### src/rtl/demux1to4.sv
// 1-to-4 demultiplexer with a one-entry holding register per output channel.
// Optional per-channel delivery counters are compiled in with DEMUX1TO4_CNT_EN.
module demux1to4 #(
  parameter int WIDTH = 8
) (
  input  logic             clk,
  input  logic             rst_n,
  input  logic [WIDTH-1:0] in_data,
  input  logic             in_valid,
  output logic             in_ready,
  input  logic             S0,
  input  logic             S1,
`ifdef DEMUX1TO4_CNT_EN
  output logic [7:0]       A_cnt,
  output logic [7:0]       B_cnt,
  output logic [7:0]       C_cnt,
  output logic [7:0]       D_cnt,
`endif
  output logic [WIDTH-1:0] A_data,
  output logic [WIDTH-1:0] B_data,
  output logic [WIDTH-1:0] C_data,
  output logic [WIDTH-1:0] D_data,
  output logic             A_valid,
  output logic             B_valid,
  output logic             C_valid,
  output logic             D_valid,
  input  logic             A_ready,
  input  logic             B_ready,
  input  logic             C_ready,
  input  logic             D_ready
);

  logic [1:0]       sel;
  logic [3:0]       sel_oh;
  logic [3:0]       ready_vec;
  logic [3:0]       full_q;
  logic [3:0]       load_vec;
  logic [3:0]       deliver_vec;
  logic [WIDTH-1:0] data_q [4];

  // Channel index 0..3 corresponds to A..D throughout.
  assign sel         = {S0, S1};
  assign sel_oh      = 4'b0001 << sel;
  assign ready_vec   = {D_ready, C_ready, B_ready, A_ready};
  assign in_ready    = rst_n & (|(sel_oh & (~full_q | ready_vec)));
  assign load_vec    = sel_oh & {4{in_valid & in_ready}};
  assign deliver_vec = full_q & ready_vec;

  // A load on the same edge as a delivery keeps the flag set, so no bubble.
  always_ff @(posedge clk or negedge rst_n) begin
    if (!rst_n) begin
      full_q <= '0;
      for (int i = 0; i < 4; i++) data_q[i] <= '0;
    end else begin
      for (int i = 0; i < 4; i++) begin
        if (load_vec[i]) begin
          data_q[i] <= in_data;
          full_q[i] <= 1'b1;
        end else if (deliver_vec[i]) begin
          full_q[i] <= 1'b0;
        end
      end
    end
  end

  assign A_data  = data_q[0];
  assign B_data  = data_q[1];
  assign C_data  = data_q[2];
  assign D_data  = data_q[3];
  assign A_valid = full_q[0];
  assign B_valid = full_q[1];
  assign C_valid = full_q[2];
  assign D_valid = full_q[3];

`ifdef DEMUX1TO4_CNT_EN
  logic [7:0] cnt_q [4];

  always_ff @(posedge clk or negedge rst_n) begin
    if (!rst_n) begin
      for (int i = 0; i < 4; i++) cnt_q[i] <= '0;
    end else begin
      for (int i = 0; i < 4; i++) begin
        if (deliver_vec[i]) cnt_q[i] <= cnt_q[i] + 8'd1;
      end
    end
  end

  assign A_cnt = cnt_q[0];
  assign B_cnt = cnt_q[1];
  assign C_cnt = cnt_q[2];
  assign D_cnt = cnt_q[3];
`endif

endmodule

### config.mk
export PLATFORM = asap7
export DESIGN_NAME = demux1to4
export DESIGN_NICKNAME = d
export VERILOG_FILES = /design/src/rtl/demux1to4.sv
export SDC_FILE = /design/constraint.sdc
export NUM_CORES = 1
export LEC_CHECK = 0
export BUFFER_PORTS_ARGS = -buffer_cell BUFx2_ASAP7_75t_R
export CORE_MARGIN = 1
export CORE_UTILIZATION = 55
export CORNER = BC
export DETAILED_ROUTE_END_ITERATION = 8
export GPL_TIMING_DRIVEN = 0
export PLACE_DENSITY = 0.83
export SLEW_MARGIN = 20
export SYNTH_ARGS = -nofsm -noshare
export SYNTH_HDL_FRONTEND = slang
export SYNTH_SLANG_ARGS = --single-unit
export TNS_END_PERCENT = 50
### constraint.sdc
# times in ps, capacitances in fF
create_clock -name clk -period 420 [get_ports clk]
set_clock_uncertainty 10 [all_clocks]
set_input_delay 63 -clock clk [delete_from_list [all_inputs] [get_ports clk]]
set_output_delay 63 -clock clk [all_outputs]
set_load 1 [all_outputs]
### asap7_excerpts/config.mk
# From asap7/config.mk (excerpt)
# A value set with ?= is a default, which the design's own settings replace.
export DONT_USE_CELLS          = *x1p*_ASAP7* *xp*_ASAP7*
export DONT_USE_CELLS          += SDF* ICG*
export IO_PLACER_H             ?= M4
export IO_PLACER_V             ?= M5
export MIN_ROUTING_LAYER       ?= M2
export MIN_CLK_ROUTING_LAYER   ?= M4
export MAX_ROUTING_LAYER       ?= M7
### asap7_excerpts/tech.lef
# From asap7/lef/asap7_tech_1x_201209.lef (excerpt)
LAYER M2
  TYPE ROUTING ;
  DIRECTION HORIZONTAL ;
  WIDTH 0.018 ;
  PITCH 0.045 0.036 ;
END M2
LAYER M3
  TYPE ROUTING ;
  DIRECTION VERTICAL ;
  PITCH 0.036 ;
  WIDTH 0.018 ;
END M3
LAYER M4
  TYPE ROUTING ;
  DIRECTION HORIZONTAL ;
  PITCH 0.048 ;
  WIDTH 0.024 ;
END M4
LAYER M5
  TYPE ROUTING ;
  DIRECTION VERTICAL ;
  PITCH 0.048 ;
  WIDTH 0.024 ;
END M5
LAYER M6
  TYPE ROUTING ;
  DIRECTION HORIZONTAL ;
  PITCH 0.064 ;
  WIDTH 0.032 ;
END M6
LAYER M7
  TYPE ROUTING ;
  DIRECTION VERTICAL ;
  PITCH 0.064 ;
  WIDTH 0.032 ;
  TYPE ROUTING ;
  DIRECTION VERTICAL ;
END M7
# From asap7/lef/asap7sc7p5t_28_R_1x_220121a.lef (excerpt)
SITE asap7sc7p5t
  CLASS CORE ;
  SIZE 0.054 BY 0.270 ;
END asap7sc7p5t
### asap7_excerpts/setRC.tcl
# From asap7/setRC.tcl (excerpt)
# Resistance in kohm and capacitance in fF, per um of wire. Final timing uses extracted values instead.
set_layer_rc -layer M2 -resistance 4.62311E-02 -capacitance 1.84542E-01
set_layer_rc -layer M3 -resistance 3.63251E-02 -capacitance 1.53955E-01
set_layer_rc -layer M4 -resistance 2.03083E-02 -capacitance 1.89434E-01
set_layer_rc -layer M5 -resistance 1.93005E-02 -capacitance 1.71593E-01
set_layer_rc -layer M6 -resistance 1.18619E-02 -capacitance 1.76146E-01
set_layer_rc -layer M7 -resistance 1.25311E-02 -capacitance 1.47030E-01
set_wire_rc -signal -resistance 3.23151E-02 -capacitance 1.73323E-01
set_wire_rc -clock -resistance 5.13971E-02 -capacitance 1.44549E-01
### asap7_excerpts/cells.lib
/* An excerpt, not the whole library; the values are those that the flow read. It holds, for a
   selection of cell families, the type with the most instances after synthesis of run 1. It also
   covers part of the worst setup path after layout of run 1. Delay tables are given for some arcs
   of that path. All files have the units and conditions of the first. Other cells, attributes and
   tables are omitted. */
/* asap7/lib/NLDM/asap7sc7p5t_AO_RVT_FF_nldm_211120.lib.gz */
library (asap7sc7p5t_AO_RVT_FF_nldm_211120) {
  delay_model : table_lookup;
  capacitive_load_unit (1,ff);
  leakage_power_unit : "1pW";
  time_unit : "1ps";
  voltage_unit : "1V";
  nom_temperature : 0;
  nom_voltage : 0.77;
  operating_conditions (PVT_0P77V_0C) {
    process : 1;
    temperature : 0;
    voltage : 0.77;
  }
  cell (AO21x2_ASAP7_75t_R) {
    area : 0.10206;
    leakage_power () {
      value : 117.924;
    }
    pin (Y) {
      direction : output;
      function : "(A1 * A2) + (B)";
      max_capacitance : 92.16;
    }
    pin (A1) {
      direction : input;
      capacitance : 0.619635;
      rise_capacitance : 0.619635;
      fall_capacitance : 0.612907;
    }
    pin (A2) {
      direction : input;
      capacitance : 0.635558;
      rise_capacitance : 0.635482;
      fall_capacitance : 0.635558;
    }
    pin (B) {
      direction : input;
      capacitance : 0.635811;
      rise_capacitance : 0.628616;
      fall_capacitance : 0.635811;
    }
  }
}
/* asap7/lib/NLDM/asap7sc7p5t_INVBUF_RVT_FF_nldm_220122.lib.gz */
library (asap7sc7p5t_INVBUF_RVT_FF_nldm_211120) {
  lu_table_template (delay_template_7x7_x1) {
    variable_1 : input_net_transition;
    variable_2 : total_output_net_capacitance;
  }
  cell (BUFx2_ASAP7_75t_R) {
    area : 0.0729;
    pin (Y) {
      direction : output;
      function : "A";
      max_capacitance : 92.16;
      timing () {
        related_pin : "A";
        timing_sense : positive_unate;
        timing_type : combinational;
        cell_rise (delay_template_7x7_x1) {
          index_1 ("5, 10, 20, 40, 80, 160, 320");
          index_2 ("1.44, 2.88, 5.76, 11.52, 23.04, 46.08, 92.16");
          values ( \
            "12.833, 15.1458, 19.2469, 27.0069, 42.2618, 72.6543, 133.354", \
            "14.375, 16.6819, 20.7855, 28.5441, 43.7948, 74.1835, 134.892", \
            "17.1077, 19.4002, 23.4934, 31.2509, 46.5124, 76.8973, 137.61", \
            "20.8177, 23.184, 27.2907, 35.1222, 50.3904, 80.7705, 141.482", \
            "25.6039, 28.1015, 32.3042, 40.0777, 55.4388, 85.8452, 146.558", \
            "31.6728, 34.398, 38.8072, 46.5747, 61.8341, 92.0182, 152.527", \
            "38.4882, 41.6179, 46.4592, 54.3858, 69.8277, 100.137, 160.306" \
          );
        }
      }
    }
    pin (A) {
      direction : input;
      capacitance : 0.577042;
      rise_capacitance : 0.577042;
      fall_capacitance : 0.576706;
    }
  }
  cell (INVx1_ASAP7_75t_R) {
    area : 0.04374;
    leakage_power () {
      value : 32.6162;
    }
    pin (Y) {
      direction : output;
      function : "!A";
      max_capacitance : 46.08;
    }
    pin (A) {
      direction : input;
      capacitance : 0.683716;
      rise_capacitance : 0.683678;
      fall_capacitance : 0.683716;
    }
  }
}
/* asap7/lib/NLDM/asap7sc7p5t_SIMPLE_RVT_FF_nldm_211120.lib.gz */
library (asap7sc7p5t_SIMPLE_RVT_FF_nldm_250407) {
  lu_table_template (delay_template_7x7) {
    variable_1 : input_net_transition;
    variable_2 : total_output_net_capacitance;
  }
  cell (AND5x1_ASAP7_75t_R) {
    area : 0.11664;
    pin (Y) {
      direction : output;
      function : "(A * B * C * D * E)";
      max_capacitance : 368.64;
      timing () {
        related_pin : "A";
        timing_sense : positive_unate;
        timing_type : combinational;
        cell_rise (delay_template_7x7) {
          index_1 ("5, 10, 20, 40, 80, 160, 320");
          index_2 ("5.76, 11.52, 23.04, 46.08, 92.16, 184.32, 368.64");
          values ( \
            "38.6892, 54.6222, 85.0969, 145.534, 266.199, 507.501, 990.003", \
            "39.8409, 55.7626, 86.2516, 146.653, 267.352, 508.596, 991.169", \
            "42.3615, 58.2987, 88.7789, 149.186, 269.886, 511.133, 993.703", \
            "46.6316, 62.6199, 93.1174, 153.531, 274.185, 515.468, 998.032", \
            "52.1097, 68.4059, 99.1352, 159.585, 280.261, 521.558, 1004", \
            "59.9927, 76.1255, 107.009, 167.914, 288.579, 529.832, 1012.34", \
            "71.4685, 87.565, 118.273, 179.105, 300.341, 541.629, 1024.17" \
          );
        }
      }
    }
    pin (A) {
      direction : input;
      capacitance : 0.565781;
      rise_capacitance : 0.563914;
      fall_capacitance : 0.565781;
    }
    pin (B) {
      direction : input;
      capacitance : 0.521039;
      rise_capacitance : 0.521039;
      fall_capacitance : 0.510908;
    }
    pin (C) {
      direction : input;
      capacitance : 0.519626;
      rise_capacitance : 0.519626;
      fall_capacitance : 0.508592;
    }
    pin (D) {
      direction : input;
      capacitance : 0.519304;
      rise_capacitance : 0.519304;
      fall_capacitance : 0.507665;
    }
    pin (E) {
      direction : input;
      capacitance : 0.560405;
      rise_capacitance : 0.560405;
      fall_capacitance : 0.547897;
    }
  }
}
/* asap7/lib/NLDM/asap7sc7p5t_SEQ_RVT_FF_nldm_220123.lib */
library (asap7sc7p5t_SEQ_RVT_FF_nldm_220123) {
  cell (DFFASRHQNx1_ASAP7_75t_R) {
    area : 0.37908;
    leakage_power () {
      value : 190.671;
    }
    pin (QN) {
      direction : output;
      function : "IQN";
      max_capacitance : 46.08;
    }
    pin (CLK) {
      direction : input;
      capacitance : 0.503152;
      rise_capacitance : 0.503152;
      fall_capacitance : 0.502958;
    }
    pin (D) {
      direction : input;
      capacitance : 0.623429;
      rise_capacitance : 0.623429;
      fall_capacitance : 0.620511;
    }
    pin (RESETN) {
      direction : input;
      capacitance : 0.802909;
      rise_capacitance : 0.802909;
      fall_capacitance : 0.800303;
    }
    pin (SETN) {
      direction : input;
      capacitance : 1.16446;
      rise_capacitance : 1.16211;
      fall_capacitance : 1.16446;
    }
    ff (IQN,IQNN) {
      clear : "!SETN";
      clocked_on : "CLK";
      next_state : "!D";
      preset : "!RESETN";
    }
  }
}
== Cells and area after synthesis of run 1, for the excerpt's cell types ==
{| class="wikitable"
|+ Instances and area
! cell !! number !! total area (um2)
|-
| INVx1 || 40 || 1.750
|-
| DFFASRHQNx1 || 36 || 13.647
|-
| AO21x2 || 17 || 1.735
|-
| BUFx2 || 2 || 0.146
|-
| AND5x1 || 1 || 0.117
|-
| other types (14) || 73 || 8.354
|-
| total || 169 || 25.748
|}

== Worst setup path after layout of run 1, arc by arc ==
Extracted parasitics: loads include the wires, and delays are computed at the effective capacitance, not at the whole load.

* Path kind: input port to output port
* Input arrival: 63.0 ps

{| class="wikitable"
|+ Arc by arc
! cell !! pins !! transitions !! wire delay to the input (ps) !! slew at the input (ps) !! load capacitance (fF) !! cell delay (ps) !! arrival at the output (ps)
|-
| BUFx2 || A->Y || rise->rise || 0.0 || 0.1 || 36.70 || 48.9 || 111.9
|-
| AND5x1 || A->Y || rise->rise || 18.9 || 135.3 || 0.94 || 44.0 || 174.9
|-
| BUFx2 || A->Y || rise->rise || 0.1 || 14.4 || 1.21 || 15.2 || 190.2
|}

* Arrival: 190.2 ps
* Data required time: 347.0 ps
* Setup slack: 156.8 ps

==> summary.txt, run 1 <==
CTS
  • Htree depth: 2
  • Post-cts sizing count: 0
  • Num CTS Buffers: 5
  • Hold Buf Count CTS: 0
  • CTS tree: done
  • CTS Sinks: 36
  • Clock slew at reported path FFs: 23 ps
  • Max Root-Sink Buffers: 2
  • Skew-Pair Late Insertion Delay: 37 ps
  • Root buf cell: BUFx2
  • Setup Buffers After CTS: 0

Floorplan
  • Core box area: 45.9 sq um
  • Die Area: 78.2 sq um
  • Die H: 8.84 um
  • Die X: 8.84 um
  • Row count: 25
  • Starting density of the core: 56.1%
  • I/O pin cnt: 54

Worst setup path
  • Critical Path End Type: primary output
  • Crit path required time: 347 ps
  • Critical path arrival: 190 ps
  • CP Launch Type: input pin
  • Critical path class: in2out
  • Crit path max fanout: 41
  • FF-to-FF End: C_data[2]$_DFFE_PN0P_
  • R2R setup slack: 255 ps
  • Critical Path Start: rst_n
  • FF-to-FF Start: full_q[2]$_DFFE_PN0P_
  • Register-to-Register Path Depth: 4

Yosys
  • Synth cell types: 19
  • Post-synth top area cell: DFFASRHQNx1
  • Most instantiated cells after synthesis: INVx1 (40), DFFASRHQNx1 (36), AO21x1 (17), AO21x2 (17)
  • Async set or reset register ratio after synthesis: 100%
  • Synthesized flop and latch total: 36
  • Synth top area cells: DFFASRHQNx1 (53%), AND4x2 (7.2%), AOI21x1 (7.2%)
  • YS warnings: 1
  • Synth top area share: 53.0%
  • Cell count after synthesis: 169
  • Register area share after synthesis: 53.0%
  • Mapped cell area: 25.7 sq um
  • Most frequent cell after synthesis: INVx1
  • Syn_area_per_cell: 0.152 sq um
  • Synth Flop Type: DFFASRHQNx1

Timing
  • RSZ-0062 raised after global routing: false
  • Worst-Margin Slew: 137 ps
  • Max Clk Rate: 3800 MHz
  • Slew HR: 57.2%
  • Total Negative Setup Slacks: 0 ps
  • Slew Limit Fails: 0
  • Minimum clock period: 263 ps
  • Hold Vio Cnt, Final: 0
  • Final Hold Slack: 20.5 ps
  • Worst Slack Setup Final: 157 ps
  • Part of the cycle the worst path needs: 62.7%
  • Final Setup Violations: 0

Layout
  • Finished Layout Cells: 315
  • Fin util: 72.5%
  • Syn-to-layout area delta: 29.3%
  • Ratio of cells with drive above 1 in the final layout: 42.6%
  • Final nets: 281
  • Antenna cells: 0

Global route
  • Vias in the first global route: 1,804
  • Total grt overflow: 0
  • GRT Resource Usage Total: 8.64%
  • Pin count of the biggest net entering global routing: 42
  • First-pass GRT wire length: 845 um

Run status
  • Status: complete, no violations

Routing
  • Detail Route Antenna Nets: 0
  • Post-Route WL: 501 um
  • DRC: 0
  • Wire length per cell: 1.59 um
  • Routed vias/inst: 5.89
  • Pre-antenna DRT Iters: 2
  • Vias: 1,855
  • Initial DRC Count: 49

Worst hold path
  • Worst hold start: B_ready
  • Hold path cells: 2
  • Worst Hold Class: in2reg
  • Hold path endpoint: full_q[1]$_DFFE_PN0P_

Flow run
  • Maxcap violations: 0

Pwr
  • Cell leakage power: 13.9 nW
  • Pwr Density: 10,100 nW/um^2
  • Worst VDD drop: 1.99 mV

Placement
  • PortBufs: 53
  • Hpwl dp: 384 um
  • Pre-CTS WS: 162 ps
  • Placed cells: 307
  • Gpl congestion: 0.499
==> per-stage QoR <==
step	power, mW	area (sq um)
finish	0.337	33.3
global route	0.350	33.3
CTS	0.339	33.3
detailed placement	0.268	32.6
global placement	0.266	32.6
floorplan	0.224	27.3
==> layer usage <==
layer	part of all wire (%)	routed length (um)	vias to the layer above	track usage [%]
M1	-	-	714	-
M2	32	161	968	18.6
M3	47	236	143	16.8
M4	16	78	30	3.89
M5	4.8	24	0	3.13
M6	0	0	0	0
M7	0	0	-	0
==> layout by cell type (no fill, tap or decap), drive strengths merged <==
cell,netlist,layout
BUF,9,70
INV,40,40
DFFASRHQN,36,36
TIEHI,1,36
AO21,34,34
AND4,16,16
AOI21,16,16
OR4,4,4
OA211,4,4
AND2,3,3
NAND3,2,2
OAI21,2,2
AND5,1,1
NOR2,1,1
==> power by group <==
| group | internal (mW) | switching, mW | total, mW |
|---|---|---|---|
| combinational | 0.0585 | 0.0514 | 0.110 |
| sequential | 0.139 | 0.0149 | 0.154 |
| clock | 0.0327 | 0.0408 | 0.0735 |
| total | 0.230 | 0.107 | 0.337 |
==> cell families (layout without fill, tap and decap cells) <==
family	after synthesis	count (layout)	share of synthesized area [%]
AOI/OAI and AO/OA	56	56	22.5
buffers and inverters	49	110	10.8
DFF	36	36	53.0
other	1	36	0.170
and+or+nand+nor	27	27	13.6
==> registers in the layout, indices dropped and copies added (netlist names) <==
name,flops
B_data,8
D_data,8
full_q,4
C_data,8
A_data,8
==> critical path, cell delays in order <==
cell    delay [ps]
BUFx2           49
AND5x1          44
BUFx2           15
==> final cells by class <==
| type | count | area (sq um) |
|---|---|---|
| plain buffers | 9 | 1.02 |
| multi-input cells | 83 | 9.29 |
| repair buffers | 53 | 3.86 |
| flip-flops and latches | 36 | 13.6 |
| clock buffers | 8 | 0.685 |
| inverters | 40 | 1.75 |
| tie cells | 36 | 1.57 |
| well taps | 50 | 1.46 |
| fillers | 272 | 12.6 |
==> worst max path at each step <==
| stage | endpoint | cells past startpoint |
|---|---|---|
| final | in_ready | 3 |
| after detailed placement | B_data[7]$_DFFE_PN0P_ | 5 |
| after global placement | B_data[1]$_DFFE_PN0P_ | 5 |
| after CTS | in_ready | 3 |
| after global routing | in_ready | 3 |
| after floorplan | in_ready | 3 |
(Power assumes the default switching activity.)
==> run 2, diff against run 1 <==
--- a/config.mk
+++ b/config.mk
@@ -5,13 +5,14 @@
 export SDC_FILE = /design/constraint.sdc
 export NUM_CORES = 1
 export LEC_CHECK = 0
+export ABC_AREA = 1
 export BUFFER_PORTS_ARGS = -buffer_cell BUFx2_ASAP7_75t_R
 export CORE_MARGIN = 1
-export CORE_UTILIZATION = 55
+export CORE_UTILIZATION = 49
 export CORNER = BC
 export DETAILED_ROUTE_END_ITERATION = 8
 export GPL_TIMING_DRIVEN = 0
-export PLACE_DENSITY = 0.83
+export PLACE_DENSITY = 0.77
 export SLEW_MARGIN = 20
 export SYNTH_ARGS = -nofsm -noshare
 export SYNTH_HDL_FRONTEND = slang
==> constraint.sdc (replaced) <==
# times in ps, capacitances in fF
create_clock -name clk -period 240 [get_ports clk]
set_clock_uncertainty 10 [all_clocks]
set_input_delay 36 -clock clk [delete_from_list [all_inputs] [get_ports clk]]
set_output_delay 36 -clock clk [all_outputs]
set_load 1 [all_outputs]
==> run 2 against run 1 <==
Sequential cell count stayed put. Synthesized area is 14% higher. Combinational power is 150% higher. Highest routed layer unchanged. Sequential share of layout area is 4.2 points lower.
==> summary.txt, run 2 <==
Run status
  • Status: complete, no violations

CTS
  • Setup Buffers After CTS: 0 (unchanged)
  • Clock slew at reported path FFs: 24 ps (about the same)
  • Max Root-Sink Buffers: 2 (unchanged)
  • Skew-Pair Late Insertion Delay: 38 ps (about the same)
  • CTS tree: done
  • Num CTS Buffers: 5 (unchanged)
  • Post-cts sizing count: 0 (unchanged)
  • Hold Buf Count CTS: 0 (unchanged)
  • Htree depth: 2 (unchanged)
  • CTS Sinks: 36 (unchanged)
  • Root buf cell: BUFx2

Pwr
  • Seq pwr share: 42.2% (-3.4 points)
  • Psw: 0.248 mW (+130%)
  • Worst VDD drop: 3.16 mV (+59%)
  • Pwr Density: 19,200 nW/um^2 (+89%)
  • Power Internal: 0.464 mW (+100%)
  • Clk pwr share: 19.4% (-2.4 points)
  • Combinational fraction of design power: 38.4% (+5.8 points)
  • Cell leakage power: 15.6 nW (+12%)
  • Pwr Total: 0.712 mW (+110%)
  • Net Sw Frac: 34.9% (+3.1 points)

Yosys
  • YS warnings: 1 (unchanged)
  • Synth top area share: 46.5% (-6.5 points)
  • Post-synth top area cell: DFFASRHQNx1
  • Cell count after synthesis: 213 (+26%)
  • Synthesized flop and latch total: 36 (unchanged)
  • Mapped cell area: 29.4 sq um (+14%)
  • Syn_area_per_cell: 0.138 sq um (-9.5%)
  • Synth Flop Type: DFFASRHQNx1
  • Register area share after synthesis: 46.5% (-6.5 points)
  • Most instantiated cells after synthesis: NOR2x1 (75), INVx1 (41), DFFASRHQNx1 (36), AOI21x1 (33), NAND2x1 (5)
  • Synth top area cells: DFFASRHQNx1 (46%), NOR2x1 (22%), AOI21x1 (13%)
  • Synth cell types: 17 (-2)
  • Most frequent cell after synthesis: NOR2x1
  • Async set or reset register ratio after synthesis: 100% (unchanged)

Floorplan
  • Die Area: 94.9 sq um (+21%)
  • Core box area: 58.0 sq um (+26%)
  • Starting density of the core: 50.7% (-5.4 points)
  • Die H: 9.74 um (+10%)
  • Die X: 9.74 um (+10%)
  • Row count: 28 (+12%)
  • I/O pin cnt: 54 (unchanged)

Layout
  • Antenna cells: 0 (unchanged)
  • Finished Layout Cells: 364 (+16%)
  • Fin util: 64.0% (-8.4 points)
  • Commonest cells after routing, fill and taps aside: NOR2x1 (75), BUFx2 (59), INVx1 (41)
  • Final nets: 325 (+16%)
  • Syn-to-layout area delta: 26.4%
  • Commonest non-fill, non-tap cell in the layout: NOR2x1
  • Ratio of cells with drive above 1 in the final layout: 24.7% (-18 points)
  • Final instance area: 37.1 sq um (+12%)

Routing
  • Initial DRC Count: 52 (+6.1%)
  • Pre-antenna DRT Iters: 2 (unchanged)
  • Routed vias/inst: 5.62 (-4.6%)
  • Post-Route WL: 562 um (+12%)
  • Vias: 2,045 (+10%)
  • Wire length per cell: 1.54 um (-2.9%)
  • DRC: 0 (unchanged)
  • DR WL M3: 275 um (+17%)
  • Detail Route Antenna Nets: 0 (unchanged)
  • Wire length on M2: 222 um (+38%)
  • WL M4: 43 um (-45%)

Placement
  • Pre-CTS WS: 0.840 ps (-161 ps)
  • PortBufs: 52 (-1.9%)
  • Gpl congestion: 0.507 (+1.7%)
  • Hpwl dp: 417 um (+8.6%)
  • Dpl cell area: 36.3 sq um (+11%)
  • Placed cells: 356 (+16%)

Worst setup path
  • Critical Path End Type: register
  • Critical-path cell list: NOR2x1 -> INVx1 -> NAND2x1 -> NAND2x1 -> OAI21x1 -> NOR2x2 -> BUFx3 -> AOI21x1 -> NOR2x1
  • CP peak stage delay: 47 ps (-2 ps)
  • Crit path required time: 256 ps (-91 ps)
  • Critical path class: reg2reg
  • Critical path arrival: 219 ps (+29 ps)
  • CP Launch Type: register
  • Crit path max fanout: 10 (-76%)
  • CP max-delay cell: DFFASRHQNx1

Timing
  • RSZ-0062 raised after global routing: false
  • Total Negative Setup Slacks: 0 ps (unchanged)
  • Minimum clock period: 203 ps
  • Final Setup Violations: 0 (unchanged)
  • Worst Slack Setup Final: 37.1 ps (-120 ps)
  • Slew HR: 59.6% (+2.4 points)
  • Part of the cycle the worst path needs: 84.5%
  • Final Hold Slack: 3.46 ps (-17.0 ps)
  • Max Clk Rate: 4930 MHz
  • Hold Vio Cnt, Final: 0 (unchanged)
  • Slew Limit Fails: 0 (unchanged)
  • Worst-Margin Slew: 129 ps (-7.82 ps)

Worst hold path
  • Worst Hold Class: in2reg

Flow run
  • Maxcap violations: 0 (unchanged)

Global route
  • Pin count of the biggest net entering global routing: 39 (-7.1%)
  • Total grt overflow: 0 (unchanged)
  • Vias in the first global route: 1,994 (+11%)
  • GRT Resource Usage Total: 7.68% (-0.97 points)
  • First-pass GRT wire length: 922 um (+9.1%)
[run 2: cell types whose count changed after synthesis, sizes merged, moves of 2 or more]
| cell | before | now |
|---|---|---|
| NOR2 | 1 | 76 |
| AO21 | 34 | 3 |
| AOI21 | 16 | 33 |
| AND4 | 16 | 0 |
| NAND2 | 0 | 7 |
| OA211 | 4 | 0 |
| OR4 | 4 | 0 |
| BUF | 9 | 6 |
| INV | 40 | 43 |
| AND2 | 3 | 1 |
| NAND3 | 2 | 4 |
[run 2: logic make-up (layout without fill, tap and decap cells)]
family	Yosys count	count (layout)	synth area share, %
compound gates	39	39	15.3
simple gates	88	88	29.6
buf+inv	49	109	8.49
other cells	1	36	0.149
flops	36	36	46.5
[run 2: final cells by class]
type                    count  area (sq um)
fillers                   352          20.8
repair buffers             53          3.88
well taps                  56          1.63
flip-flops and latches     36          13.6
tie cells                  36          1.57
inverters                  43          1.94
plain buffers               6         0.554
clock buffers               7         0.714
multi-input cells         127          13.2
[run 2: worst max-delay path: cells and delay by family, from the launching register on]
kind	cells	cell delay, ps
buffers and inverters	2	43
and+or+nand+nor	5	67
AOI/OAI and AO/OA	2	21
DFF	1	47
[run 2: power groups by stage]
stage	Combinational [mW]	Clock, mW	Sequential (mW)
final	0.273	0.138	0.300
after detailed placement	0.274	0	0.307
after floorplan	0.178	0	0.305
after CTS	0.276	0.139	0.300
after global routing	0.290	0.145	0.303
after global placement	0.272	0	0.306
[run 2: path summary, 6_finish.rpt]
check                                   endpoint  slack [ps]                  start  cells after the start
max                        B_data[7]$_DFFE_PN0P_          37  full_q[3]$_DFFE_PN0P_                      9
min                        A_data[4]$_DFFE_PN0P_           3             in_data[4]                      3
max reg2reg                B_data[7]$_DFFE_PN0P_          37  full_q[3]$_DFFE_PN0P_                      9
min reg2reg                A_data[0]$_DFFE_PN0P_          38  A_data[0]$_DFFE_PN0P_                      3
max in group asynchronous  C_data[3]$_DFFE_PN0P_         186                  rst_n                      1
min in group asynchronous  B_data[1]$_DFFE_PN0P_           5                  rst_n                      1
[run 2: per-layer routing]
layer	share of wire (%)	track usage [%]
M7	0	0
M6	0	0
M5	3.7	2.68
M4	7.7	2.95
M3	49	15.2
M2	40	16.7
==> run 3, diff against run 2 <==
==> constraint.sdc (replaced) <==
# times in ps, capacitances in fF
create_clock -name clk -period 169 [get_ports clk]
set_clock_uncertainty 10 [all_clocks]
set_input_delay 25.35 -clock clk [delete_from_list [all_inputs] [get_ports clk]]
set_output_delay 25.35 -clock clk [all_outputs]
set_load 1 [all_outputs]
==> run 3 against run 2 <==
The run now ends with negative setup slack unresolved. Utilization is 4.1 points higher. Routed wire length up 5.9%. Sequential cell count is the same. First-iteration DRC count shrank 44%. Critical path depth unchanged. Total power rose by 43%. Highest routed layer unchanged.
==> summary.txt, run 3 (synthesis results as in run 2) <==
Run status
  • Status: complete, but fails checks
  • Failing checks: negative setup slack

Floorplan
  • Die H: 9.74 um (unchanged)
  • Die X: 9.74 um (unchanged)
  • Starting density of the core: 50.7% (unchanged)
  • Core box area: 58.0 sq um (unchanged)
  • I/O pin cnt: 54 (unchanged)
  • Row count: 28 (unchanged)
  • Die Area: 94.9 sq um (unchanged)

Worst setup path
  • Critical Path End Type: register
  • CP max-delay cell: DFFASRHQNx1
  • CP peak stage delay: 48 ps (about the same)
  • FF-to-FF End: full_q[3]$_DFFE_PN0P_
  • Critical path class: reg2reg
  • CP bufs+invs: 3 (+1)
  • CP Launch Type: register
  • Critical-path cell list: NOR2x1 -> NOR2x1 -> NOR2x1 -> AOI21x1 -> BUFx6f -> NAND3x2 -> BUFx6f -> BUFx6f -> NAND2x1
  • Crit path required time: 184 ps (-72 ps)
  • Crit path max-delay family: simple AND/OR/NAND/NOR gates
  • Crit path max fanout: 4 (-6)
  • Register-to-Register Path Depth: 9 (unchanged)
  • R2R setup slack: -20 ps (-57 ps)
  • FF-to-FF Start: full_q[0]$_DFFE_PN0P_
  • Critical path arrival: 204 ps (-15 ps)

Routing
  • WL M4: 55 um (+28%)
  • Initial DRC Count: 29 (-44%)
  • Wire length on M2: 227 um (+2.3%)
  • DRC: 0 (unchanged)
  • Detail Route Antenna Nets: 0 (unchanged)
  • DR WL M3: 290 um (+5.5%)
  • Post-Route WL: 595 um (+5.9%)
  • Routed vias/inst: 5.41 (-3.7%)
  • Vias: 2,093 (+2.3%)
  • Max layer used: M5
  • Pre-antenna DRT Iters: 3 (+1)
  • Wire length per cell: 1.54 um (-0.42%)

Layout
  • Antenna cells: 0 (unchanged)
  • Syn-to-layout area delta: 34.5%
  • Fillers: 358 (+1.7%)
  • Final nets: 347 (+6.8%)
  • Ratio of cells with drive above 1 in the final layout: 31.1% (+6.4 points)
  • Commonest non-fill, non-tap cell in the layout: BUFx2
  • Commonest cells after routing, fill and taps aside: BUFx2 (74), NOR2x1 (71), INVx1 (41)

Global route
  • First-pass GRT wire length: 963 um (+4.4%)
  • Total grt overflow: 0 (unchanged)
  • GRT Resource Usage Total: 8.05% (+0.38 points)
  • Pin count of the biggest net entering global routing: 31 (-21%)
  • Vias in the first global route: 2,072 (+3.9%)

Placement
  • Hpwl dp: 420 um (+0.70%)
  • Gpl congestion: 0.520 (+2.5%)
  • PortBufs: 52 (unchanged)

Timing
  • Worst Slack Setup Final: -20.3 ps (-57.4 ps)
  • Slew HR: 66.7% (+7.1 points)
  • Final Setup Violations: 37 (+37)
  • Max Clk Rate: 5280 MHz (+7.2%)
  • Slew Limit Fails: 0 (unchanged)
  • Part of the cycle the worst path needs: 112% (+27 points)
  • Final Hold Slack: 5.97 ps (+2.52 ps)
  • Worst-Margin Slew: 106 ps (-22.8 ps)
  • Minimum clock period: 189 ps (-13.6 ps)
  • Hold Vio Cnt, Final: 0 (unchanged)
  • RSZ-0062 raised after global routing: true

CTS
  • Num CTS Buffers: 5 (unchanged)
  • Clock slew at reported path FFs: 24 ps (about the same)
  • CTS tree: done
  • Skew-Pair Late Insertion Delay: 38 ps (about the same)
  • Root buf cell: BUFx2
  • Max Root-Sink Buffers: 2 (unchanged)
  • Htree depth: 2 (unchanged)
  • CTS Sinks: 36 (unchanged)

Pwr
  • Cell leakage power: 18.0 nW (+15%)
  • Pwr Density: 25,700 nW/um^2 (+34%)
  • Worst VDD drop: 4.78 mV (+51%)
  • Pwr Total: 1.02 mW (+43%)

Worst hold path
  • Worst Hold Class: in2reg
  • Hold path endpoint: B_data[1]$_DFFE_PN0P_
  • Hold path cells: 4 (+1)
  • Worst hold start: in_data[1]

Flow run
  • Maxcap violations: 0 (unchanged)
[run 3: changes by cell type in the layout (fill, tap and decap cells not counted), sizes merged]
cell  before  now
BUF       66   89
[run 3: per-layer routing]
layer | vias up | GRT usage [%]
M7 | - | 0
M6 | 0 | 0
M5 | 0 | 2.90
M4 | 29 | 3.08
M3 | 127 | 16.0
M2 | 1111 | 17.4
M1 | 826 | -
[run 3: worst max path at each step]
stage | cells past startpoint | start | endpoint
final | 9 | full_q[0]$_DFFE_PN0P_ | full_q[3]$_DFFE_PN0P_
after detailed placement | 6 | rst_n | D_data[3]$_DFFE_PN0P_
after global placement | 6 | rst_n | D_data[2]$_DFFE_PN0P_
after global routing | 8 | full_q[1]$_DFFE_PN0P_ | A_data[3]$_DFFE_PN0P_
after CTS | 9 | full_q[2]$_DFFE_PN0P_ | D_data[2]$_DFFE_PN0P_
after floorplan | 7 | full_q[1]$_DFFE_PN0P_ | D_data[0]$_DFFE_PN0P_
[run 3: power breakdown]
group / leakage [nW] / total, mW / internal [mW] / switching [mW]
clock: 0.457 / 0.184 / 0.0813 / 0.103
sequential: 4.29 / 0.426 / 0.401 / 0.0247
combinational: 13.2 / 0.406 / 0.176 / 0.230
total: 18.0 / 1.02 / 0.658 / 0.358
[run 3: per-stage QoR]
stage	cell area (sq um)	setup TNS, ps	worst slack [ps]	instances	utilization (%)
final	39.5	-573	-20.3	387	68.1
after detailed placement	36.3	-2105	-60.5	356	62.7
after CTS	39.2	-546	-18.3	385	67.7
after global routing	39.5	-818	-25.9	387	68.1
after floorplan	30.9	-763	-24.0	248	-
after global placement	36.3	-2014	-57.7	356	62.7
[run 3: repair_timing]
item / in CTS / in global routing
endpoints found under the setup margin: 37 / 37
gates resized for setup: 14 / 2
pin swaps: 9 / 5
setup buffers: 9 / 1
endpoints found under the hold margin: 39 / 1
cloned: 0 / 0
hold buffers: 12 / 1
[run 3: tightest hold or removal path: stages]
cell and delay (ps):
BUFx2 10, BUFx2 17, NOR2x1 9, NOR2x1 6
[run 3: layout make-up]
type	count	area [sq um]	area share, %
tap	56	1.63	4.13
buffer	6	0.729	1.85
timing repair buffer	75	5.88	14.9
inverter	43	1.94	4.91
tie	36	1.57	3.99
clock buffer	8	0.685	1.73
sequential	36	13.6	34.6
multi-input combinational	127	13.4	34.0
